Note: the PDK is modified. The flow below ran on IHP SG13G2 with a modified .lib file, in which the cells' delays, pin capacitances and power were randomly rescaled. The results are therefore not those of the original IHP SG13G2. The other PDK files (.lef, .gds, wire RC) are unchanged.

--- src/rtl/sram_ctrl_pkg.sv ---
// Shared constants for the 1rw SRAM request controller: FSM state codes and
// credit counter sizing.
package sram_ctrl_pkg;

  localparam logic [0:0] ST_INIT = 1'b0;
  localparam logic [0:0] ST_RUN  = 1'b1;

  // Width able to hold every value 0..depth of the response credit pool.
  function automatic int credit_width(input int depth);
    return $clog2(depth + 1);
  endfunction

endpackage

--- src/rtl/sram_ctrl_rsp_fifo.sv ---
// Response FIFO for sram_1rw_req_ctrl; head_data reads as zero when empty.
module sram_ctrl_rsp_fifo
  import sram_ctrl_pkg::*;
#(
  parameter int BITS      = 96,
  parameter int RSP_DEPTH = 2,
  localparam int CW       = credit_width(RSP_DEPTH)
) (
  input  logic            clk,
  input  logic            rst,
  input  logic            push,
  input  logic [BITS-1:0] push_data,
  input  logic            pop,
  output logic [BITS-1:0] head_data,
  output logic [CW-1:0]   count
);

  localparam int PW = (RSP_DEPTH > 1) ? $clog2(RSP_DEPTH) : 1;
  localparam logic [PW-1:0] LAST_PTR = PW'(RSP_DEPTH - 1);
  localparam logic [CW-1:0] FULL_CNT = CW'(RSP_DEPTH);

  logic [BITS-1:0] r_mem [RSP_DEPTH];
  logic [PW-1:0]   r_wr_ptr;
  logic [PW-1:0]   r_rd_ptr;
  logic [CW-1:0]   r_count;
  logic            w_do_push;
  logic            w_do_pop;

  function automatic logic [PW-1:0] next_ptr(input logic [PW-1:0] ptr);
    return (ptr == LAST_PTR) ? {PW{1'b0}} : ptr + {{(PW-1){1'b0}}, 1'b1};
  endfunction

  // A push into a full FIFO is legal only when the head leaves in the same cycle.
  always_comb begin
    w_do_pop  = pop && (r_count != {CW{1'b0}});
    w_do_push = push && ((r_count != FULL_CNT) || w_do_pop);
  end

  // Pointer and occupancy bookkeeping.
  always_ff @(posedge clk) begin
    if (rst) begin
      r_wr_ptr <= {PW{1'b0}};
      r_rd_ptr <= {PW{1'b0}};
      r_count  <= {CW{1'b0}};
    end else begin
      if (w_do_push) r_wr_ptr <= next_ptr(r_wr_ptr);
      if (w_do_pop)  r_rd_ptr <= next_ptr(r_rd_ptr);
      case ({w_do_push, w_do_pop})
        2'b10:   r_count <= r_count + {{(CW-1){1'b0}}, 1'b1};
        2'b01:   r_count <= r_count - {{(CW-1){1'b0}}, 1'b1};
        default: r_count <= r_count;
      endcase
    end
  end

  // Data storage carries no reset; validity comes from r_count alone.
  always_ff @(posedge clk) begin
    if (w_do_push) r_mem[r_wr_ptr] <= push_data;
  end

  // Head presentation, forced to zero when nothing is stored.
  always_comb begin
    if (r_count == {CW{1'b0}}) head_data = {BITS{1'b0}};
    else                       head_data = r_mem[r_rd_ptr];
  end

  assign count = r_count;

endmodule

--- src/rtl/sram_1rw_req_ctrl.sv ---
// Valid/ready request front-end for a 1rw SRAM macro with credit-protected read
// responses. Define SRAM_CTRL_INIT_EN to zero-fill the whole array after reset.
module sram_1rw_req_ctrl
  import sram_ctrl_pkg::*;
#(
  parameter int BITS       = 96,
  parameter int WORD_DEPTH = 4096,
  parameter int ADDR_WIDTH = 12,
  parameter int RSP_DEPTH  = 2
) (
  input  logic                  clk,
  input  logic                  rst,
  input  logic                  req_valid_in,
  output logic                  req_ready_out,
  input  logic [ADDR_WIDTH-1:0] req_addr_in,
  input  logic                  req_we_in,
  input  logic [BITS-1:0]       req_wd_in,
  input  logic [BITS-1:0]       req_w_mask_in,
  output logic                  rsp_valid_out,
  input  logic                  rsp_ready_in,
  output logic [BITS-1:0]       rsp_data_out,
  output logic                  sram_ce_out,
  output logic                  sram_we_out,
  output logic [ADDR_WIDTH-1:0] sram_addr_out,
  output logic [BITS-1:0]       sram_wd_out,
  output logic [BITS-1:0]       sram_w_mask_out,
  input  logic [BITS-1:0]       sram_rd_in,
  output logic                  busy_out
);

  localparam int CW = credit_width(RSP_DEPTH);
  localparam logic [CW-1:0] DEPTH_C = CW'(RSP_DEPTH);

  logic [0:0]            r_state;
  logic                  r_rd_inflight;
  logic [CW-1:0]         w_fifo_count;
  logic [CW-1:0]         w_used;
  logic [BITS-1:0]       w_head;
  logic                  w_accept;
  logic                  w_fifo_pop;
  logic                  w_init_active;
  logic [ADDR_WIDTH-1:0] w_init_addr;

`ifdef SRAM_CTRL_INIT_EN
  localparam logic [ADDR_WIDTH-1:0] LAST_ADDR = ADDR_WIDTH'(WORD_DEPTH - 1);
  logic [ADDR_WIDTH-1:0] r_init_addr;

  // Zero-fill sweep: one word per cycle, RUN follows the last address.
  always_ff @(posedge clk) begin
    if (rst) begin
      r_state     <= ST_INIT;
      r_init_addr <= {ADDR_WIDTH{1'b0}};
    end else if (r_state == ST_INIT) begin
      if (r_init_addr == LAST_ADDR) begin
        r_state     <= ST_RUN;
        r_init_addr <= {ADDR_WIDTH{1'b0}};
      end else begin
        r_state     <= ST_INIT;
        r_init_addr <= r_init_addr + {{(ADDR_WIDTH-1){1'b0}}, 1'b1};
      end
    end else begin
      r_state     <= r_state;
      r_init_addr <= r_init_addr;
    end
  end

  assign w_init_addr = r_init_addr;
  assign busy_out    = rst || (r_state == ST_INIT);
`else
  // Without the sweep the controller is always in RUN.
  always_ff @(posedge clk) begin
    r_state <= ST_RUN;
  end

  assign w_init_addr = {ADDR_WIDTH{1'b0}};
  assign busy_out    = 1'b0;
`endif

  // Reads need a free slot counting both queued data and the read at the macro.
  always_comb begin
    w_used        = w_fifo_count + CW'(r_rd_inflight);
    w_init_active = !rst && (r_state == ST_INIT);
    req_ready_out = !rst && (r_state == ST_RUN) && (req_we_in || (w_used < DEPTH_C));
    w_accept      = req_valid_in && req_ready_out;
  end

  // SRAM pins are driven to zero whenever no access is issued.
  always_comb begin
    sram_ce_out     = 1'b0;
    sram_we_out     = 1'b0;
    sram_addr_out   = {ADDR_WIDTH{1'b0}};
    sram_wd_out     = {BITS{1'b0}};
    sram_w_mask_out = {BITS{1'b0}};
    if (w_accept) begin
      sram_ce_out     = 1'b1;
      sram_we_out     = req_we_in;
      sram_addr_out   = req_addr_in;
      sram_wd_out     = req_wd_in;
      sram_w_mask_out = req_w_mask_in;
    end else if (w_init_active) begin
      sram_ce_out     = 1'b1;
      sram_we_out     = 1'b1;
      sram_addr_out   = w_init_addr;
      sram_wd_out     = {BITS{1'b0}};
      sram_w_mask_out = {BITS{1'b1}};
    end else begin
      sram_ce_out     = 1'b0;
    end
  end

  // Marks the cycle in which the macro presents read data.
  always_ff @(posedge clk) begin
    if (rst) r_rd_inflight <= 1'b0;
    else     r_rd_inflight <= w_accept && !req_we_in;
  end

  sram_ctrl_rsp_fifo #(
    .BITS      (BITS),
    .RSP_DEPTH (RSP_DEPTH)
  ) u_rsp_fifo (
    .clk       (clk),
    .rst       (rst),
    .push      (r_rd_inflight),
    .push_data (sram_rd_in),
    .pop       (w_fifo_pop),
    .head_data (w_head),
    .count     (w_fifo_count)
  );

  // Response side is held quiet during reset.
  always_comb begin
    rsp_valid_out = !rst && (w_fifo_count != {CW{1'b0}});
    w_fifo_pop    = rsp_valid_out && rsp_ready_in;
    if (rst) rsp_data_out = {BITS{1'b0}};
    else     rsp_data_out = w_head;
  end

endmodule
--- config.mk ---
export PLATFORM = ihp-sg13g2
export DESIGN_NAME = sram_1rw_req_ctrl
export DESIGN_NICKNAME = d
export VERILOG_FILES = /design/src/rtl/sram_ctrl_pkg.sv /design/src/rtl/sram_ctrl_rsp_fifo.sv /design/src/rtl/sram_1rw_req_ctrl.sv
export SDC_FILE = /design/constraint.sdc
export NUM_CORES = 1
export LEC_CHECK = 0
export BUFFER_PORTS_ARGS = -buffer_cell sg13g2_buf_4
export CAP_MARGIN = 20
export CORE_ASPECT_RATIO = 0.8
export CORE_MARGIN = 30
export CORE_UTILIZATION = 45
export CTS_BUF_LIST = sg13g2_buf_4 sg13g2_buf_8
export DETAILED_ROUTE_END_ITERATION = 10
export HOLD_SLACK_MARGIN = 0.1
export LIB_FILES = /design/modified/sg13g2_stdcell_typ_1p20V_25C.lib
export PLACE_DENSITY = 0.73
export SLEW_MARGIN = 20
export SYNTH_ARGS = -nofsm -noshare
export SYNTH_HDL_FRONTEND = slang
export SYNTH_SLANG_ARGS = --single-unit
--- constraint.sdc ---
create_clock -name clk -period 1.25 [get_ports clk]
set_clock_uncertainty 0.1 [all_clocks]
set_input_delay 0.25 -clock clk [delete_from_list [all_inputs] [get_ports clk]]
set_output_delay 0.25 -clock clk [all_outputs]
set_load 0.05 [all_outputs]
--- ihp-sg13g2_excerpts/config.mk ---
# From ihp-sg13g2/config.mk (excerpt)
# A value set with ?= is a default, which the design's own settings replace.
export DONT_USE_CELLS += \
sg13g2_lgcp_1 \
sg13g2_sighold \
sg13g2_slgcp_1 \
sg13g2_dfrbp_2
export CORE_MARGIN ?= 17.5
export PLACE_DENSITY ?= 0.65
export MIN_ROUTING_LAYER    ?= Metal2
export MAX_ROUTING_LAYER    ?= Metal5
--- ihp-sg13g2_excerpts/tech.lef ---
# From ihp-sg13g2/lef/sg13g2_tech.lef (excerpt)
LAYER Metal1
  TYPE ROUTING ;
  DIRECTION HORIZONTAL ;
  PITCH 0.42 ;
  WIDTH 0.16 ;
END Metal1
LAYER Metal2
  TYPE ROUTING ;
  DIRECTION VERTICAL ;
  PITCH 0.48 ;
  WIDTH 0.20 ;
END Metal2
LAYER Metal3
  TYPE ROUTING ;
  DIRECTION HORIZONTAL ;
  PITCH 0.42 ;
  WIDTH 0.20 ;
END Metal3
LAYER Metal4
  TYPE ROUTING ;
  DIRECTION VERTICAL ;
  PITCH 0.48 ;
  WIDTH 0.20 ;
END Metal4
LAYER Metal5
  TYPE ROUTING ;
  DIRECTION HORIZONTAL ;
  PITCH 0.42 ;
  WIDTH 0.20 ;
END Metal5
# From ihp-sg13g2/lef/sg13g2_stdcell.lef (excerpt)
SITE CoreSite
  CLASS CORE ;
  SIZE 0.48 BY 3.78 ;
END CoreSite
--- ihp-sg13g2_excerpts/setRC.tcl ---
# From ihp-sg13g2/setRC.tcl (excerpt)
# Resistance in kohm and capacitance in pF, per um of wire. Final timing uses extracted values instead.
set_layer_rc -layer Metal2 -resistance 2.53519E-03 -capacitance 1.69121E-04
set_layer_rc -layer Metal3 -resistance 1.54329E-03 -capacitance 1.82832E-04
set_layer_rc -layer Metal4 -resistance 6.31424E-04 -capacitance 1.66454E-04
set_layer_rc -layer Metal5 -resistance 6.84051E-04 -capacitance 8.57431E-05
set_wire_rc -signal -resistance 2.07259E-03 -capacitance 1.73072E-04
set_wire_rc -clock -resistance 2.48603E-03 -capacitance 1.44812E-04
--- ihp-sg13g2_excerpts/modified/cells.lib ---
/* modified .lib: these are not the original PDK's values */
/* Excerpt of the modified library that the flow read. Cells: for some kinds of gate, the type with
   the most total area after synthesis (run 1). It also covers part of the worst setup path after
   synthesis (run 1). Delay tables are given for some arcs of that path, cut to the rows and columns
   near its slews and loads. Where several tables fit an arc's edges, the slowest sets its delay;
   tables that set no delay on this path are left out. The other tables are samples, cut to their
   first index points. Everything else is left out. */
/* /design/modified/sg13g2_stdcell_typ_1p20V_25C.lib (modified) */
library (sg13g2_stdcell_typ_1p20V_25C) {
  delay_model : table_lookup;
  capacitive_load_unit (1,pf);
  leakage_power_unit : "1pW";
  time_unit : "1ns";
  voltage_unit : "1V";
  input_threshold_pct_fall : 50;
  input_threshold_pct_rise : 50;
  nom_voltage : 1.2;
  output_threshold_pct_fall : 50;
  output_threshold_pct_rise : 50;
  slew_lower_threshold_pct_fall : 20;
  slew_lower_threshold_pct_rise : 20;
  slew_upper_threshold_pct_fall : 80;
  slew_upper_threshold_pct_rise : 80;
  power_lut_template (POWER_7x7ds1) {
    variable_1 : input_transition_time;
    variable_2 : total_output_net_capacitance;
  }
  lu_table_template (TIMING_DELAY_7x7ds1) {
    variable_1 : input_net_transition;
    variable_2 : total_output_net_capacitance;
  }
  power_lut_template (passive_POWER_7x1ds1) {
    variable_1 : input_transition_time;
  }
  cell (sg13g2_a21oi_1) {
    area : 9.072;
    cell_leakage_power : 88.1473;
    pin (Y) {
      direction : "output";
      function : "!((A1*A2)+B1)";
      max_capacitance : 0.3;
      timing () {
        related_pin : "A2";
        timing_sense : negative_unate;
        timing_type : combinational;
        cell_rise (TIMING_DELAY_7x7ds1) {
          index_1 ("0.0186, 0.0966");
          index_2 ("0.039, 0.0648, 0.108");
          values ( \
            "0.31555, 0.485879, 0.770461", \
            "0.353542, 0.523814, 0.808839" \
          );
        }
      }
      internal_power () {
        related_pin : "B1";
        rise_power (POWER_7x7ds1) {
          index_1 ("0.0186, 0.0966, 0.174");
          index_2 ("0.001, 0.0234");
          values ( \
            "0.00255754, 0.00306783", \
            "0.00248975, 0.00278401", \
            "0.00266538, 0.00269671" \
          );
        }
      }
    }
    pin (A1) {
      direction : "input";
      capacitance : 0.00241114;
    }
    pin (A2) {
      direction : "input";
      capacitance : 0.00243959;
    }
    pin (B1) {
      direction : "input";
      capacitance : 0.00230263;
    }
  }
  cell (sg13g2_and4_1) {
    area : 14.5152;
    cell_leakage_power : 139.756;
    pin (X) {
      direction : "output";
      function : "(A*B*C*D)";
      max_capacitance : 0.3;
      timing () {
        related_pin : "A";
        timing_sense : positive_unate;
        timing_type : combinational;
        cell_rise (TIMING_DELAY_7x7ds1) {
          index_1 ("0.0186, 0.0966");
          index_2 ("0.001, 0.0234, 0.039");
          values ( \
            "0.0796481, 0.137655, 0.169553", \
            "0.100702, 0.159189, 0.19103" \
          );
        }
      }
    }
    pin (A) {
      direction : "input";
      capacitance : 0.00225128;
    }
    pin (B) {
      direction : "input";
      capacitance : 0.002371;
    }
    pin (C) {
      direction : "input";
      capacitance : 0.00236663;
    }
    pin (D) {
      direction : "input";
      capacitance : 0.00237419;
    }
  }
  cell (sg13g2_buf_16) {
    area : 45.36;
    cell_leakage_power : 997.481;
    pin (X) {
      direction : "output";
      function : "A";
      max_capacitance : 4.8;
    }
    pin (A) {
      direction : "input";
      capacitance : 0.0131284;
    }
  }
  cell (sg13g2_buf_2) {
    area : 9.072;
    pin (X) {
      direction : "output";
      function : "A";
      max_capacitance : 0.6;
      timing () {
        related_pin : "A";
        timing_sense : positive_unate;
        timing_type : combinational;
        cell_fall (TIMING_DELAY_7x7ds1) {
          index_1 ("0.0186, 0.0966");
          index_2 ("0.001, 0.0468");
          values ( \
            "0.0647106, 0.129922", \
            "0.103168, 0.169758" \
          );
        }
      }
    }
    pin (A) {
      direction : "input";
      capacitance : 0.00201683;
    }
  }
  cell (sg13g2_dfrbpq_1) {
    area : 48.9888;
    cell_leakage_power : 372.677;
    pin (Q) {
      direction : "output";
      function : "IQ";
      max_capacitance : 0.3;
      timing () {
        related_pin : "CLK";
        timing_sense : non_unate;
        timing_type : rising_edge;
        cell_rise (TIMING_DELAY_7x7ds1) {
          index_1 ("0.0186, 0.0966, 0.174");
          index_2 ("0.001, 0.0234, 0.039");
          values ( \
            "0.186011, 0.263652, 0.315198", \
            "0.230721, 0.309045, 0.360729", \
            "0.261267, 0.339448, 0.391118" \
          );
        }
      }
    }
    pin (CLK) {
      direction : "input";
      capacitance : 0.0025758;
      internal_power () {
        rise_power (passive_POWER_7x1ds1) {
          index_1 ("0.0186, 0.0966, 0.174");
          values ( \
            "0.00938978, 0.00906142, 0.00908386" \
          );
        }
      }
    }
    pin (D) {
      direction : "input";
      capacitance : 0.00132025;
    }
    pin (RESET_B) {
      direction : "input";
      capacitance : 0.00473059;
    }
    ff (IQ,IQN) {
      clear : "RESET_B'";
      clocked_on : "CLK";
      next_state : "D";
    }
  }
  cell (sg13g2_inv_1) {
    area : 5.4432;
    cell_leakage_power : 60.4831;
    pin (Y) {
      direction : "output";
      function : "!(A)";
      max_capacitance : 0.3;
      timing () {
        related_pin : "A";
        timing_sense : negative_unate;
        timing_type : combinational;
        cell_rise (TIMING_DELAY_7x7ds1) {
          index_1 ("0.0186, 0.0966");
          index_2 ("0.001, 0.0234, 0.039");
          values ( \
            "0.0154235, 0.0636727, 0.0961028", \
            "0.0298751, 0.0955342, 0.129256" \
          );
        }
      }
    }
    pin (A) {
      direction : "input";
      capacitance : 0.0028101;
    }
  }
  cell (sg13g2_mux2_1) {
    area : 18.144;
    cell_leakage_power : 238.949;
    pin (X) {
      direction : "output";
      function : "(!S*A0)+(S*A1)";
      max_capacitance : 0.3;
      timing () {
        related_pin : "A0";
        timing_sense : positive_unate;
        timing_type : combinational;
        cell_rise (TIMING_DELAY_7x7ds1) {
          index_1 ("0.0186, 0.0966, 0.174");
          index_2 ("0.001, 0.0234, 0.039");
          values ( \
            "0.0738744, 0.139909, 0.181417", \
            "0.107082, 0.173428, 0.215026", \
            "0.12968, 0.196861, 0.238592" \
          );
        }
      }
      internal_power () {
        related_pin : "S";
        rise_power (POWER_7x7ds1) {
          index_1 ("0.0186, 0.0966, 0.174");
          index_2 ("0.001, 0.0234, 0.039");
          values ( \
            "0.00780602, 0.00813334, 0.00815699", \
            "0.00772747, 0.00803819, 0.00808841", \
            "0.00770064, 0.00795047, 0.00800344" \
          );
        }
      }
    }
    pin (A0) {
      direction : "input";
      capacitance : 0.00258591;
    }
    pin (A1) {
      direction : "input";
      capacitance : 0.00268269;
    }
    pin (S) {
      direction : "input";
      capacitance : 0.00469679;
    }
  }
  cell (sg13g2_nand2_1) {
    area : 7.2576;
    cell_leakage_power : 50.3723;
    pin (Y) {
      direction : "output";
      function : "!(A*B)";
      max_capacitance : 0.3;
      timing () {
        related_pin : "B";
        timing_sense : negative_unate;
        timing_type : combinational;
        cell_fall (TIMING_DELAY_7x7ds1) {
          index_1 ("0.0186, 0.0966, 0.174");
          index_2 ("0.001, 0.0234");
          values ( \
            "0.0262957, 0.0961313", \
            "0.0447708, 0.123795", \
            "0.0554784, 0.147269" \
          );
        }
      }
    }
    pin (A) {
      direction : "input";
      capacitance : 0.00227988;
    }
    pin (B) {
      direction : "input";
      capacitance : 0.00235271;
    }
  }
  cell (sg13g2_nor2b_1) {
    area : 9.072;
    cell_leakage_power : 112.022;
    pin (Y) {
      direction : "output";
      function : "!(A+!B_N)";
      max_capacitance : 0.3;
      timing () {
        related_pin : "A";
        timing_sense : negative_unate;
        timing_type : combinational;
        cell_rise (TIMING_DELAY_7x7ds1) {
          index_1 ("0.0186, 0.0966");
          index_2 ("0.001, 0.0234, 0.039");
          values ( \
            "0.0363817, 0.173131, 0.266004", \
            "0.0600017, 0.209461, 0.302452" \
          );
        }
      }
    }
    pin (A) {
      direction : "input";
      capacitance : 0.00236802;
    }
    pin (B_N) {
      direction : "input";
      capacitance : 0.0018354;
    }
  }
  cell (sg13g2_o21ai_1) {
    area : 9.072;
    cell_leakage_power : 93.7136;
    pin (Y) {
      direction : "output";
      function : "!((A1+A2)*B1)";
      max_capacitance : 0.3;
      timing () {
        related_pin : "A1";
        timing_sense : negative_unate;
        timing_type : combinational;
        cell_rise (TIMING_DELAY_7x7ds1) {
          index_1 ("0.0186, 0.0966, 0.174");
          index_2 ("0.001, 0.0234, 0.039");
          values ( \
            "0.0534732, 0.178902, 0.264787", \
            "0.0762786, 0.204826, 0.290938", \
            "0.0911072, 0.227012, 0.313439" \
          );
        }
      }
    }
    pin (A1) {
      direction : "input";
      capacitance : 0.00330412;
    }
    pin (A2) {
      direction : "input";
      capacitance : 0.00327379;
    }
    pin (B1) {
      direction : "input";
      capacitance : 0.00314544;
    }
  }
  cell (sg13g2_tiehi) {
    area : 7.2576;
    cell_leakage_power : 51.6788;
    pin (L_HI) {
      direction : "output";
      function : "1";
    }
  }
  cell (sg13g2_xnor2_1) {
    area : 14.5152;
    cell_leakage_power : 208.401;
    pin (Y) {
      direction : "output";
      function : "!(A^B)";
      max_capacitance : 0.3;
      timing () {
        related_pin : "B";
        timing_sense : positive_unate;
        timing_type : combinational;
        when : "A";
        cell_fall (TIMING_DELAY_7x7ds1) {
          index_1 ("0.0186, 0.0966, 0.174");
          index_2 ("0.001, 0.0234");
          values ( \
            "0.0791339, 0.179509", \
            "0.114354, 0.217383", \
            "0.137223, 0.241525" \
          );
        }
      }
    }
    pin (A) {
      direction : "input";
      capacitance : 0.00455365;
    }
    pin (B) {
      direction : "input";
      capacitance : 0.00412153;
    }
  }
}
Results with the modified .lib:
---- After elaboration in Yosys (flattened, before gate mapping) ----
Memory sizes are Yosys's and may differ from the RTL's. A register that Yosys moved wholly into a read port is not among the register bits.
Cells that the tools add are included.
storage, ports and cells
  latch bits .............................. 0
  memories ................................ 1
  bits in read-only memories .............. 0
  input bits .............................. 305
  RAM bits ................................ 192
  register bits after elaboration ......... 5
  output and inout bits ................... 305
operators by class
  $add $sub $neg .......................... 5
  bitwise gates (word level) .............. 0
  div/mod/pow operators ................... 0
  eq/ne operators ......................... 3
  $lt $le $gt $ge ......................... 1
  mux-type cells .......................... 14
  $mul .................................... 0
  reduce and logical (&&, ||, !) cells .... 14
  shifts and indexed selects .............. 0
memories
  memory            words  width  read ports  clocked after memory_dff  wr ports  line                      source
  u_rsp_fifo.r_mem  2      96     1           1                         1         sram_ctrl_rsp_fifo.sv:22  logic [BITS-1:0] r_mem [RSP_DEPTH];
operators by type and width
  operator                                            number
  two-way mux 96 bit                                  4
  two-way mux 12 bit                                  1
  two-way mux 1 bit                                   8
  logical AND 1 bit                                   7
  one-hot mux 2 bit (2 select lines)                  1
  nonzero test 2 bit                                  2
  adder 1 bit (second input constant)                 2
  adder 2 x 1 -> 2 bit                                1
  adder 2 x 1 -> 2 bit (second input constant)        1
  == test 2 x 1 -> 1 bit (second input constant)      1
  == test 2 bit (second input constant)               1
  zero test 1 bit                                     2
  zero test 2 bit                                     1
  logical OR 1 bit                                    2
  less-than comparator 2 bit (second input constant)  1
  != test 2 bit (second input constant)               1
  subtractor 2 x 1 -> 2 bit (second input constant)   1

---- Longest topological paths before layout ----
Gate-level depths: netlist (run 1).
  depth after elaboration ................. 8
  gate-level depth with buffers ........... 7

---- Cells and area by module ----
From an unflattened synthesis (run 1), not the netlist that was laid out.
unflattened totals
  cell total of the unflattened synthesis .. 1343
  area total of the unflattened synthesis .. 22629.2 um2
modules (own cells, without submodules)
  module              area each (um2)  instances  seq. area each (um2)  cells an instance
  sram_ctrl_rsp_fifo  16908.4          1          9650.8                764
  sram_1rw_req_ctrl   5720.8           1          49.0                  579

---- Worst setup path after synthesis (run 1) ----
No wires, ideal clock.
  path type ............................... reg-to-output
  start point ............................. register r_rd_inflight
  end point ............................... output sram_w_mask_out[58]
  setup slack ............................. -218 ps
  data arrival time ....................... 1118 ps
  cell stages (with the launch flop) ...... 8
  cell sequence ........................... dfrbpq_1 buf_4 nand2_1 xnor2_1 buf_8 buf_8 buf_2 a21oi_1
between the ends
  cells in the longest elaborated chain, start to end .. 6
RTL lines
  what                        line                      source
  start, declared             sram_1rw_req_ctrl.sv:35   logic r_rd_inflight;
  start signal, assigned      sram_1rw_req_ctrl.sv:114  else r_rd_inflight <= w_accept && !req_we_in;
  adder 2 x 1 -> 2 bit        sram_1rw_req_ctrl.sv:81   w_used = w_fifo_count + CW'(r_rd_inflight);
  less-than comparator 2 bit  sram_1rw_req_ctrl.sv:83   req_ready_out = !rst && (r_state == ST_RUN) && (req_we_in || (w_used < DEPTH_C));
  logical OR 1 bit            sram_1rw_req_ctrl.sv:83
  logical AND 1 bit           sram_1rw_req_ctrl.sv:83
  logical AND 1 bit           sram_1rw_req_ctrl.sv:84   w_accept = req_valid_in && req_ready_out;
  two-way mux 96 bit          sram_1rw_req_ctrl.sv:94   if (w_accept) begin
  end, declared               sram_1rw_req_ctrl.sv:26   output logic [BITS-1:0] sram_w_mask_out,
No other way between the ends.

---- Worst setup path in the final report (run 1) ----
  start point ............................. register u_rsp_fifo.r_count[0], in the netlist u_rsp_fifo.count[0]
  end point ............................... output sram_w_mask_out[7]
between the ends
  cells in the longest elaborated chain, start to end .. 6
RTL lines
  what                        line                      source
  start, declared             sram_ctrl_rsp_fifo.sv:25  logic [CW-1:0] r_count;
  start signal, assigned      sram_ctrl_rsp_fifo.sv:44  r_count <= {CW{1'b0}};
  start signal, assigned      sram_ctrl_rsp_fifo.sv:49  2'b10: r_count <= r_count + {{(CW-1){1'b0}}, 1'b1};
  start signal, assigned      sram_ctrl_rsp_fifo.sv:50  2'b01: r_count <= r_count - {{(CW-1){1'b0}}, 1'b1};
  adder 2 x 1 -> 2 bit        sram_1rw_req_ctrl.sv:81
  less-than comparator 2 bit  sram_1rw_req_ctrl.sv:83
  logical OR 1 bit            sram_1rw_req_ctrl.sv:83
  logical AND 1 bit           sram_1rw_req_ctrl.sv:83
  logical AND 1 bit           sram_1rw_req_ctrl.sv:84
  two-way mux 96 bit          sram_1rw_req_ctrl.sv:94
No other way between the ends.

---- Use of the excerpt's cells after synthesis (run 1) ----
cells by type
  cell              number  area of all instances (um2)
  dfrbpq_1          198     9699.8
  mux2_1            196     3556.2
  a21oi_1           306     2776.0
  nand2_1           207     1502.3
  nor2b_1           98      889.1
  buf_16            10      453.6
  buf_2             32      290.3
  inv_1             6       32.7
  xnor2_1           2       29.0
  o21ai_1           2       18.1
  and4_1            1       14.5
  tiehi             1       7.3
  other types (11)  197     1772.7
  all cells         1256    21041.6

---- Slew, load and delay along the worst setup path after synthesis (run 1) ----
No wires, ideal clock.
start of the path
  path type ............................... reg-to-output
  clock arrival at the launching flip-flop .. 0.0000 ns
arcs
  cell      timing arc  edge in and out  input transition (ns)  fanout  load capacitance (pF)  cell delay (ns)
  dfrbpq_1  CLK to Q    rise to rise     0.0000                 1       0.0030                 0.1822
  buf_4     A to X      rise to rise     0.0294                 8       0.0214                 0.0990
  nand2_1   B to Y      rise to fall     0.0412                 1       0.0041                 0.0417
  xnor2_1   B to Y      fall to fall     0.0298                 1       0.0065                 0.1088
  buf_8     A to X      fall to fall     0.0651                 9       0.0268                 0.1001
  buf_8     A to X      fall to fall     0.0288                 10      0.0243                 0.0806
  buf_2     A to X      fall to fall     0.0265                 10      0.0240                 0.1015
  a21oi_1   A2 to Y     fall to rise     0.0522                 1       0.0500                 0.4045
at the end point
  data arrival time ....................... 1.1184 ns
  required time ........................... 0.9000 ns
  setup slack ............................. -0.2184 ns

Results with the modified .lib:
==> results of run 1 <==
[layer usage]
layer | part of all wire, % | vias up | track usage (%) | wire, um
Metal5 | 1.0 | - | 0.4299 | 1034
Metal4 | 6.6 | 56 | 1.194 | 6589
Metal3 | 44 | 699 | 25.84 | 43460
Metal2 | 49 | 6845 | 37.37 | 48290
Metal1 | - | 6506 | - | -
[cells in the final DEF (no fill, tap or decap), drive strengths merged]
master	n
nor3	2
mux2	196
dfrbpq	198
o21ai	2
dlygate4sd3	98
nand2b	3
nand2	207
nor2b	99
buf	985
tiehi	198
nor2	100
tielo	1
nor4	1
xnor2	2
inv	13
and4	1
a21oi	308
[layout make-up]
class / count / area [um^2] / share of cell area (%)
Timing Repair Buffer: 1034 / 17820 / 43.26
Inverter: 7 / 52.62 / 0.1277
Multi-Input combinational cell: 921 / 10990 / 26.66
Tie cell: 199 / 1444 / 3.505
Sequential cell: 198 / 9707 / 23.56
Clock inverter: 6 / 32.66 / 0.07926
Clock buffer: 49 / 1156 / 2.805
[report_power, final]
| group | internal [mW] | total (mW) | switching (mW) |
|---|---|---|---|
| Combinational | 3.27 | 5.43 | 2.16 |
| Sequential | 8.84 | 9.38 | 0.542 |
| Clock | 4.18 | 5.91 | 1.74 |
[final timing paths]
path	start	endpoint	depth (start not counted)
setup / recovery	u_rsp_fifo.count[0]$_SDFFE_PP0P_	sram_w_mask_out[7]	7
hold reg to reg	u_rsp_fifo.r_mem[0][47]$_DFFE_PP_	u_rsp_fifo.r_mem[0][47]$_DFFE_PP_	1
setup reg to reg	u_rsp_fifo.count[0]$_SDFFE_PP0P_	u_rsp_fifo.r_mem[1][7]$_DFFE_PP_	8
hold / removal	rst	u_rsp_fifo.count[0]$_SDFFE_PP0P_	5
[registers in the layout (all words and copies together), names as in the netlist, named ones only]
register,count
u_rsp_fifo.r_wr_ptr,1
u_rsp_fifo.count,2
r_rd_inflight,1
u_rsp_fifo.r_rd_ptr,1
u_rsp_fifo.r_mem,192
[timing repair]
action / 4_1_cts / 5_1_grt
gates resized for setup: 477 / 147
pin swaps: 96 / 33
endpoints found under the setup margin: 480 / 494
setup buffers: 9 / 18
hold endpoints to repair: 194 / 0
hold buffers: 98 / 0
[through the flow]
stage	util [%]	worst slack, ns	hold slack (ns)	std cells
finish	88.52	-0.4601	0.1877	2414
global route	88.52	-0.5299	0.1975	2414
floorplan	-	-0.1864	0.2163	1453
CTS	85.52	-0.4089	0.1552	2397
global placement	70.65	-0.2520	0.2379	2235
detailed placement	70.65	-0.3136	0.2392	2235
[logic make-up after synthesis]
group | synth area share [%]
multiplexers | 16.90
AND/OR/NAND/NOR | 15.21
AO/OA/AOI/OAI | 13.42
XOR/XNOR | 0.1380
buffers and inverters | 8.166
other | 0.06898
flip-flops | 46.10
[worst reg2reg max path: cells and delay by family, from the launching register on]
family	cells	stage delay [ns]
AO/OA/AOI/OAI	1	0.16
buffers and inverters	5	0.53
flip-flops	1	0.24
multiplexers	1	0.20
AND/OR/NAND/NOR	1	0.04
==> metrics.csv, run 1 <==
stage,metric,value,unit
outcome,run_status,finished with violations,
outcome,violations,"fanout limit, setup timing",
cells_and_area,fill_cells,1240,
timing,worst_slack,-0.4601,ns
cells_and_area,syn_to_final_growth,95.82,%
timing,slew_headroom,91.45,%
setup_path,slowest_delay,0.24,ns
min_path,min_path_type,primary input to flip-flop,
detailed_routing,ant_nets,0,
power_and_ir_drop,power_density,503.0,nW/um^2
synthesis,ys_ff_latch,198,
setup_path,required,0.90,ns
setup_path,critPathCaptureType,output pin,
setup_path,crit_buf_inv,4,
clock_tree,clock_sinks,198,
setup_path,worstSetupPathType,flip-flop to output pin,
synthesis,synthTopCellsByArea,"dfrbpq_1, mux2_1, a21oi_1",
synthesis,ys.flop_type,dfrbpq_1,
synthesis,synth_warnings,1,
cells_and_area,antenna_cells,0,
die,die_y,253.4,um
place,numPortBuffers,608,
setup_path,crit_top_cell,buf_8,
detailed_routing,vias,14110,
die,n_tap_cell,0,
place,place_area,32880,um^2
detailed_routing,totalWireLength,99370,um
timing,period_needed,1.710,ns
setup_path,ff2ff_setup_slack,-0.15,ns
grt,grt_pass1_wl,130200,um
clock_tree,clock_path_buffers,3,
timing,drv_fanout,1,
cells_and_area,fin_area,41200,um^2
synthesis,synth_top_cell_by_area,dfrbpq_1,
power_and_ir_drop,power.total,20.73,mW
die,start_util,45.21,%
detailed_routing,drt-vias-per-instance,5.843,
clock_tree,path_clk_slew,0.03,ns
synthesis,synth_common_cells,"a21oi_1, nand2_1, dfrbpq_1",
detailed_routing,wl_per_cell,41.16,um
place,detailed_place_hpwl,75840,um
synthesis,ys_types,23,
setup_path,crit_chain,nand2_2 > xnor2_1 > buf_4 > buf_8 > buf_2 > a21oi_1 > buf_8,
timing,final-hold-violation-count,0,
power_and_ir_drop,peakVddDrop,9115,uV
synthesis,synthMostInstantiatedCell,a21oi_1,
die,dieWidth,301.8,um
synthesis,postSynthCellCount,1256,
timing,fmaxAchievable,0.5848,GHz
setup_path,cp.arrival,1.36,ns
grt,grt_max_degree,17,
timing,rsz0062_at_grt,yes,
place,place.gp.congestion,0.7602,
setup_path,crit_fanout,8,
die,rows,51,
clock_tree,cts_root_buffer,buf_8,
clock_tree,htreeDepth,5,
timing,slew_viol_final,0,
die,io_pins,610,
cells_and_area,layout-drive-gt1-share,48.22,%
grt,grtUsageTotal,15.93,%
timing,setup_viol,473,
grt,grt_pass1_vias,14420,
die,design.die.area,76470,um^2
job,maxCapViolCount,0,
setup_path,startpoint_type,flip-flop,
timing,final.setup.tns,-113.32,ns
cells_and_area,fin_nets,2715,
synthesis,ys_seq_area_share,46.10,%
synthesis,syn-cell-area,21040,um^2
setup_path,crit_slowest_cell,dfrbpq_2,
setup_path,critPathTopFamily,buffers and inverters,
synthesis,syn_area_per_cell,16.75,um^2
detailed_routing,first_iter_violations,1295,
detailed_routing,drc,0,
detailed_routing,first_pass_iters,5,
grt,globalRouteOverflowTotal,0,
power_and_ir_drop,power.leakage,736.6,nW
timing,period_share,136.8,%
clock_tree,tritoncts,done,
clock_tree,clk_latency,0.30,ns
synthesis,netlist.area_leader.share,46.10,%
timing,tightest_slew,0.2145,ns
clock_tree,numCtsBuffers,49,
grt,grt_antenna_before_repair,0,
die,coreArea,46540,um^2
Note: power is estimated with default switching activity, not from simulation.
==> run 2: changes to the inputs <==
--- a/config.mk
+++ b/config.mk
@@ -7,8 +7,8 @@
 export LEC_CHECK = 0
 export BUFFER_PORTS_ARGS = -buffer_cell sg13g2_buf_4
 export CAP_MARGIN = 20
-export CORE_ASPECT_RATIO = 0.8
-export CORE_MARGIN = 30
+export CORE_ASPECT_RATIO = 0.6
+export CORE_MARGIN = 20
 export CORE_UTILIZATION = 45
 export CTS_BUF_LIST = sg13g2_buf_4 sg13g2_buf_8
 export DETAILED_ROUTE_END_ITERATION = 10
Results with the modified .lib:
==> run 2 against run 1 <==
  * The run still ends with fanout limit, setup timing unresolved
  * Via count increased by 15%
  * Sequential share of layout area decreased by 1.0 points
  * Non-clock buffer count decreased by 37
  * Clock-buffer cell count unchanged
  * Die area decreased by 13%
  * Sequential power increased by 2%
  * Wire length increased by 13%
  * Combinational power increased by 12%
  * Final cell count decreased by 1.5%
  * Critical endpoint is now sram_w_mask_out[36]
  * Largest cell class unchanged
  * Highest routed layer unchanged
==> metrics.csv, run 2 (synthesized netlist as in run 1, its figures left out) <==
stage,metric,value,unit,change
setup_path,r2r_start,u_rsp_fifo.count[0]$_SDFFE_PP0P_,,
detailed_routing,vias,16250,,+15%
setup_path,r2r_end,u_rsp_fifo.r_mem[0][8]$_DFFE_PP_,,
outcome,violations,"fanout limit, setup timing",,
min_path,holdCritStartpoint,rst,,
die,rows,43,,-16%
grt,grt_pass1_wl,133100,um,+2.3%
cells_and_area,syn_to_final_growth,104.8,%,
grt,grt_use_metal3,25.80,%,-0.043 points
grt,grt_max_degree,17,,unchanged
power_and_ir_drop,power.leakage,663.3,nW,-10%
place,detailed_place_hpwl,65750,um,-13%
clock_tree,numCtsBuffers,49,,unchanged
power_and_ir_drop,power_density,503.8,nW/um^2,+0.16%
setup_path,critPathTopFamily,buffers and inverters,,
timing,tightest_slew,0.2533,ns,+0.03879 ns
setup_path,crit_top_cell,buf_8,,
detailed_routing,totalWireLength,112600,um,+13%
cells_and_area,layoutNonFillerInstCount,2377,,-1.5%
grt,grt_pass1_vias,14870,,+3.1%
timing,slew_viol_final,0,,unchanged
timing,fmaxAchievable,0.5739,GHz,-1.9%
cells_and_area,fin_nets,2678,,-1.4%
timing,period_needed,1.742,ns,+0.03228 ns
grt,use_metal2,47.47,%,+10 points
setup_path,slowest_delay,0.24,ns,about the same
die,die_y,207.5,um,-18%
setup_path,crit_fanout,7,,-1
detailed_routing,wl_per_cell,47.35,um,+15%
detailed_routing,first_pass_iters,5,,unchanged
timing,final-hold-violation-count,0,,unchanged
setup_path,crit_slowest_cell,dfrbpq_1,,
setup_path,cp.arrival,1.39,ns,+0.03 ns
grt,grt_antenna_before_repair,0,,unchanged
detailed_routing,drc,0,,unchanged
clock_tree,path_clk_slew,0.03,ns,about the same
clock_tree,htreeDepth,5,,unchanged
place,place_ws,-0.2818,ns,+0.03178 ns
setup_path,startpoint_type,flip-flop,,
setup_path,ff2ff_setup_slack,-0.23,ns,-0.08 ns
clock_tree,clock_path_buffers,3,,unchanged
clock_tree,tritoncts,done,,
timing,period_share,139.4,%,+2.6 points
cells_and_area,fin_util,95.07,%,+6.5 points
setup_path,crit_chain,nand2_2 > xnor2_1 > buf_8 > buf_1 > buf_8 > a21oi_1 > buf_8,,
die,io_pins,610,,unchanged
clock_tree,clk_latency,0.31,ns,about the same
detailed_routing,drt-vias-per-instance,6.837,,+17%
power_and_ir_drop,peakVddDrop,9098,uV,-0.19%
grt,busiest_layer,Metal2,,
setup_path,critPathCaptureType,output pin,,
detailed_routing,first_iter_violations,1778,,+37%
grt,gr-usage-metal4,2.481,%,+1.3 points
timing,hold_ws,0.1667,ns,-0.02099 ns
timing,slew_headroom,89.90,%,-1.5 points
die,design.die.area,66220,um^2,-13%
setup_path,reg2regPathDepth,8,,unchanged
timing,rsz0062_at_grt,yes,,
timing,setup_viol,494,,+4.4%
cells_and_area,regMostFlops,u_rsp_fifo.r_mem,,
cells_and_area,final_common_cell,buf_8,,
die,start_util,46.42,%,+1.2 points
timing,drv_fanout,1,,unchanged
timing,worst_slack,-0.4923,ns,-0.03228 ns
die,n_tap_cell,0,,unchanged
setup_path,worstSetupPathType,flip-flop to output pin,,
die,coreArea,45330,um^2,-2.6%
cells_and_area,layout_common_cells,"buf_8, buf_4, a21oi_2",,
min_path,worst_hold_path.num_cells,5,,unchanged
setup_path,required,0.90,ns,about the same
outcome,run_status,finished with violations,,
clock_tree,cts_root_buffer,buf_8,,
min_path,min_to,u_rsp_fifo.count[0]$_SDFFE_PP0P_,,
place,numPortBuffers,608,,unchanged
place,dp.cells,2199,,-1.6%
grt,grtUsageTotal,18.42,%,+2.5 points
cells_and_area,layout-drive-gt1-share,54.31,%,+6.1 points
job,maxCapViolCount,0,,unchanged
min_path,min_path_type,primary input to flip-flop,,
cells_and_area,antenna_cells,0,,unchanged
timing,final.setup.tns,-143.63,ns,-30.31 ns
place,place.gp.congestion,0.7181,,-5.5%
setup_path,crit_buf_inv,4,,unchanged
detailed_routing,ant_nets,0,,unchanged
die,dieWidth,319.2,um,+5.8%
grt,globalRouteOverflowTotal,0,,unchanged
cells_and_area,largest_reg_flops,192,,unchanged
clock_tree,clock_sinks,198,,unchanged
[run 2: final cells by class]
type                            instances  area [um^2]
Clock buffer                           49         1156
Clock inverter                          6        32.66
Fill cell                             745         2235
Inverter                                7        52.62
Multi-Input combinational cell        921        11640
Sequential cell                       198         9703
Tie cell                              199         1444
Timing Repair Buffer                  997        19070
[run 2: how the worst max path moves through the flow]
stage | end | startpoint | slack (ns) | cells past startpoint
finish | sram_w_mask_out[36] | u_rsp_fifo.count[0]$_SDFFE_PP0P_ | -0.49 | 7
detailed placement | rsp_data_out[51] | u_rsp_fifo.count[1]$_SDFFE_PP0P_ | -0.28 | 6
CTS | sram_wd_out[76] | r_rd_inflight$_SDFF_PP0_ | -0.41 | 7
global route | sram_w_mask_out[36] | u_rsp_fifo.count[0]$_SDFFE_PP0P_ | -0.56 | 7
global placement | rsp_data_out[1] | u_rsp_fifo.count[1]$_SDFFE_PP0P_ | -0.26 | 6
floorplan | sram_w_mask_out[35] | rst | -0.19 | 7
[run 2: per-stage QoR]
| step | cell area [um^2] | power [mW] |
|---|---|---|
| floorplan | 23490 | 11.49 |
| global placement | 32630 | 13.28 |
| detailed placement | 32630 | 13.39 |
| CTS | 41950 | 20.49 |
| global route | 43090 | 22.17 |
| finish | 43090 | 21.71 |
[run 2: power by group]
part	switching (mW)	total [mW]	internal, mW
sequential	0.720	9.56	8.84
combinational	2.56	6.10	3.54
clock	1.87	6.06	4.18
total	5.15	21.7	16.6
[run 2: repair_timing]
action	in CTS	in global routing
resized for setup	753	153
endpoints found under the hold margin	193	0
setup endpoints to repair	489	493
pin swaps	140	35
hold buffers	98	0
setup buffers	21	20
[run 2: worst min-delay path: cells and delay by family]
kind | cells | cell delay (ns)
AO/OA/AOI/OAI | 2 | 0.08
buffers and inverters | 3 | 0.20
[run 2: routing by layer]
metal	wire, um	up-vias
Metal5	2092	-
Metal4	13920	102
Metal3	40980	1450
Metal2	55560	8257
Metal1	-	6442
==> run 3: changes to the inputs <==
--- a/config.mk
+++ b/config.mk
@@ -15,7 +15,6 @@
 export HOLD_SLACK_MARGIN = 0.1
 export LIB_FILES = /design/modified/sg13g2_stdcell_typ_1p20V_25C.lib
 export PLACE_DENSITY = 0.73
-export SLEW_MARGIN = 20
 export SYNTH_ARGS = -nofsm -noshare
 export SYNTH_HDL_FRONTEND = slang
 export SYNTH_SLANG_ARGS = --single-unit
==> constraint.sdc (replaced) <==
create_clock -name clk -period 1.7 [get_ports clk]
set_clock_uncertainty 0.1 [all_clocks]
set_input_delay 0.34 -clock clk [delete_from_list [all_inputs] [get_ports clk]]
set_output_delay 0.34 -clock clk [all_outputs]
set_load 0.05 [all_outputs]
Results with the modified .lib:
==> run 3 against run 2 <==
  * The run still ends with fanout limit, setup timing unresolved
  * Setup slack better by 0.36 ns
  * Global-route usage is 1.9 points lower
  * Core utilization is 10 points lower
  * Critical path type is now primary input to output pin
  * Largest cell class unchanged
==> metrics.csv, run 3 (synthesized netlist as in run 1, its figures left out) <==
stage,metric,value,unit,change
setup_path,crit_chain,buf_4 > nor2b_2 > buf_8 > buf_2 > buf_2 > buf_1 > nand2_1 > a21oi_2 > buf_8,,
cells_and_area,fin_nets,2552,,-4.7%
min_path,worst_hold_path.num_cells,2,,-3
setup_path,slowest_delay,0.15,ns,-0.09 ns
cells_and_area,largest_reg_flops,192,,unchanged
die,start_util,46.42,%,unchanged
grt,grtUsageTotal,16.48,%,-1.9 points
place,place_area,31490,um^2,-3.5%
cells_and_area,layout-drive-gt1-share,47.89,%,-6.4 points
die,die_y,207.5,um,unchanged
timing,drv_fanout,1,,unchanged
setup_path,worstSetupPathType,primary input to output pin,,
outcome,run_status,finished with violations,,
detailed_routing,first_iter_violations,1074,,-40%
power_and_ir_drop,power.total,14.74,mW,-32%
clock_tree,clk_latency,0.30,ns,about the same
grt,grt_antenna_before_repair,0,,unchanged
timing,slew_headroom,89.72,%,-0.18 points
detailed_routing,ant_nets,0,,unchanged
place,detailed_place_hpwl,69320,um,+5.4%
die,rows,43,,unchanged
cells_and_area,fin_util,85.01,%,-10 points
timing,period_share,107.8,%,
clock_tree,cts_root_buffer,buf_8,,
die,coreArea,45330,um^2,unchanged
timing,setup_viol,197,,-60%
timing,rsz0062_at_grt,yes,,
power_and_ir_drop,peakVddDrop,9488,uV,+4.3%
detailed_routing,drt-vias-per-instance,5.977,,-13%
cells_and_area,fin_area,38530,um^2,-11%
cells_and_area,antenna_cells,0,,unchanged
setup_path,crit_fanout,7,,unchanged
grt,grt_pass1_vias,13480,,-9.3%
grt,grt_max_degree,17,,unchanged
setup_path,crit_slowest_cell,buf_2,,
clock_tree,path_clk_slew,0.03,ns,about the same
power_and_ir_drop,power_density,382.6,nW/um^2,-24%
die,design.die.area,66220,um^2,unchanged
power_and_ir_drop,power.leakage,769.6,nW,+16%
cells_and_area,layout_common_cells,"buf_8, buf_4, a21oi_2",,
outcome,violations,"fanout limit, setup timing",,
timing,slew_viol_final,0,,unchanged
cells_and_area,final_common_cell,buf_8,,
grt,globalRouteOverflowTotal,0,,unchanged
clock_tree,numCtsBuffers,49,,unchanged
die,dieWidth,319.2,um,unchanged
die,n_tap_cell,0,,unchanged
detailed_routing,wl_per_cell,40.44,um,-15%
timing,worst_slack,-0.1331,ns,+0.3592 ns
clock_tree,htreeDepth,5,,unchanged
place,numPortBuffers,608,,unchanged
cells_and_area,syn_to_final_growth,83.12,%,
clock_tree,clock_path_buffers,3,,unchanged
grt,grt_pass1_wl,118200,um,-11%
cells_and_area,regMostFlops,u_rsp_fifo.r_mem,,
setup_path,required,1.26,ns,+0.36 ns
clock_tree,tritoncts,done,,
detailed_routing,drc,0,,unchanged
setup_path,reg2regPathDepth,7,,-1
timing,hold_ws,0.1323,ns,-0.03439 ns
setup_path,startpoint_type,primary input,,
timing,period_needed,1.833,ns,
detailed_routing,first_pass_iters,5,,unchanged
setup_path,cp.arrival,1.39,ns,about the same
detailed_routing,vias,13450,,-17%
die,io_pins,610,,unchanged
timing,fmaxAchievable,0.5455,GHz,
clock_tree,clock_sinks,198,,unchanged
min_path,min_path_type,primary input to flip-flop,,
setup_path,critPathCaptureType,output pin,,
timing,tightest_slew,0.2577,ns,+0.004433 ns
detailed_routing,totalWireLength,91020,um,-19%
timing,final.setup.tns,-6.473,ns,+137.16 ns
job,maxCapViolCount,0,,unchanged
place,place.gp.congestion,0.7781,,+8.4%
timing,final-hold-violation-count,0,,unchanged
## run 3: what timing repair did
item / 4_1_cts / 5_1_grt
setup buffers: 4 / 10
resized for setup: 548 / 231
pin swaps: 8 / 7
endpoints found under the hold margin: 1 / 5
setup endpoints to repair: 285 / 302
hold buffers: 1 / 5
## run 3: power breakdown
group,total [mW],internal [mW],switching (mW)
clock,4.28,3.07,1.21
combinational,3.60,2.12,1.48
sequential,6.86,6.50,0.362
total,14.7,11.7,3.05
## run 3: routing by layer
metal   vias up  GRT usage, %  routed length, um
Metal1     6174             -                  -
Metal4      104         2.634               8054
Metal5        -        0.6988               1764
Metal3      721         25.83              37640
Metal2     6455         38.45              43560
## run 3: final timing paths
path / startpoint / end / slack (ns)
hold reg to reg: u_rsp_fifo.r_mem[0][76]$_DFFE_PP_ / u_rsp_fifo.r_mem[0][76]$_DFFE_PP_ / 0.25
hold / removal: sram_rd_in[19] / u_rsp_fifo.r_mem[0][19]$_DFFE_PP_ / 0.13
setup / recovery: req_valid_in / sram_w_mask_out[94] / -0.13
setup reg to reg: r_rd_inflight$_SDFF_PP0_ / u_rsp_fifo.r_mem[0][89]$_DFFE_PP_ / 0.13
## run 3: layout make-up
class,instances,area (um^2)
clock buffers,49,1156
inverters,7,39.92
tie cells,199,1444
repair buffers,871,15160
fillers,1381,6797
flip-flops and latches,198,9705
clock inverters,6,32.66
multi-input cells,921,11000
## run 3: stage by stage
stage          setup WS, ns  std cells
2_1_floorplan       0.08675       1453
3_3_place_gp        -0.1137       2177
3_5_place_dp        -0.1052       2177
4_1_cts            -0.03446       2237
5_1_grt             -0.1761       2251
6_report            -0.1331       2251
## run 3: worst max-delay path, delay by kind of cell
kind,cells,cell delay (ns)
AO/OA/AOI/OAI,1,0.13
buffers and inverters,6,0.71
AND/OR/NAND/NOR,2,0.21
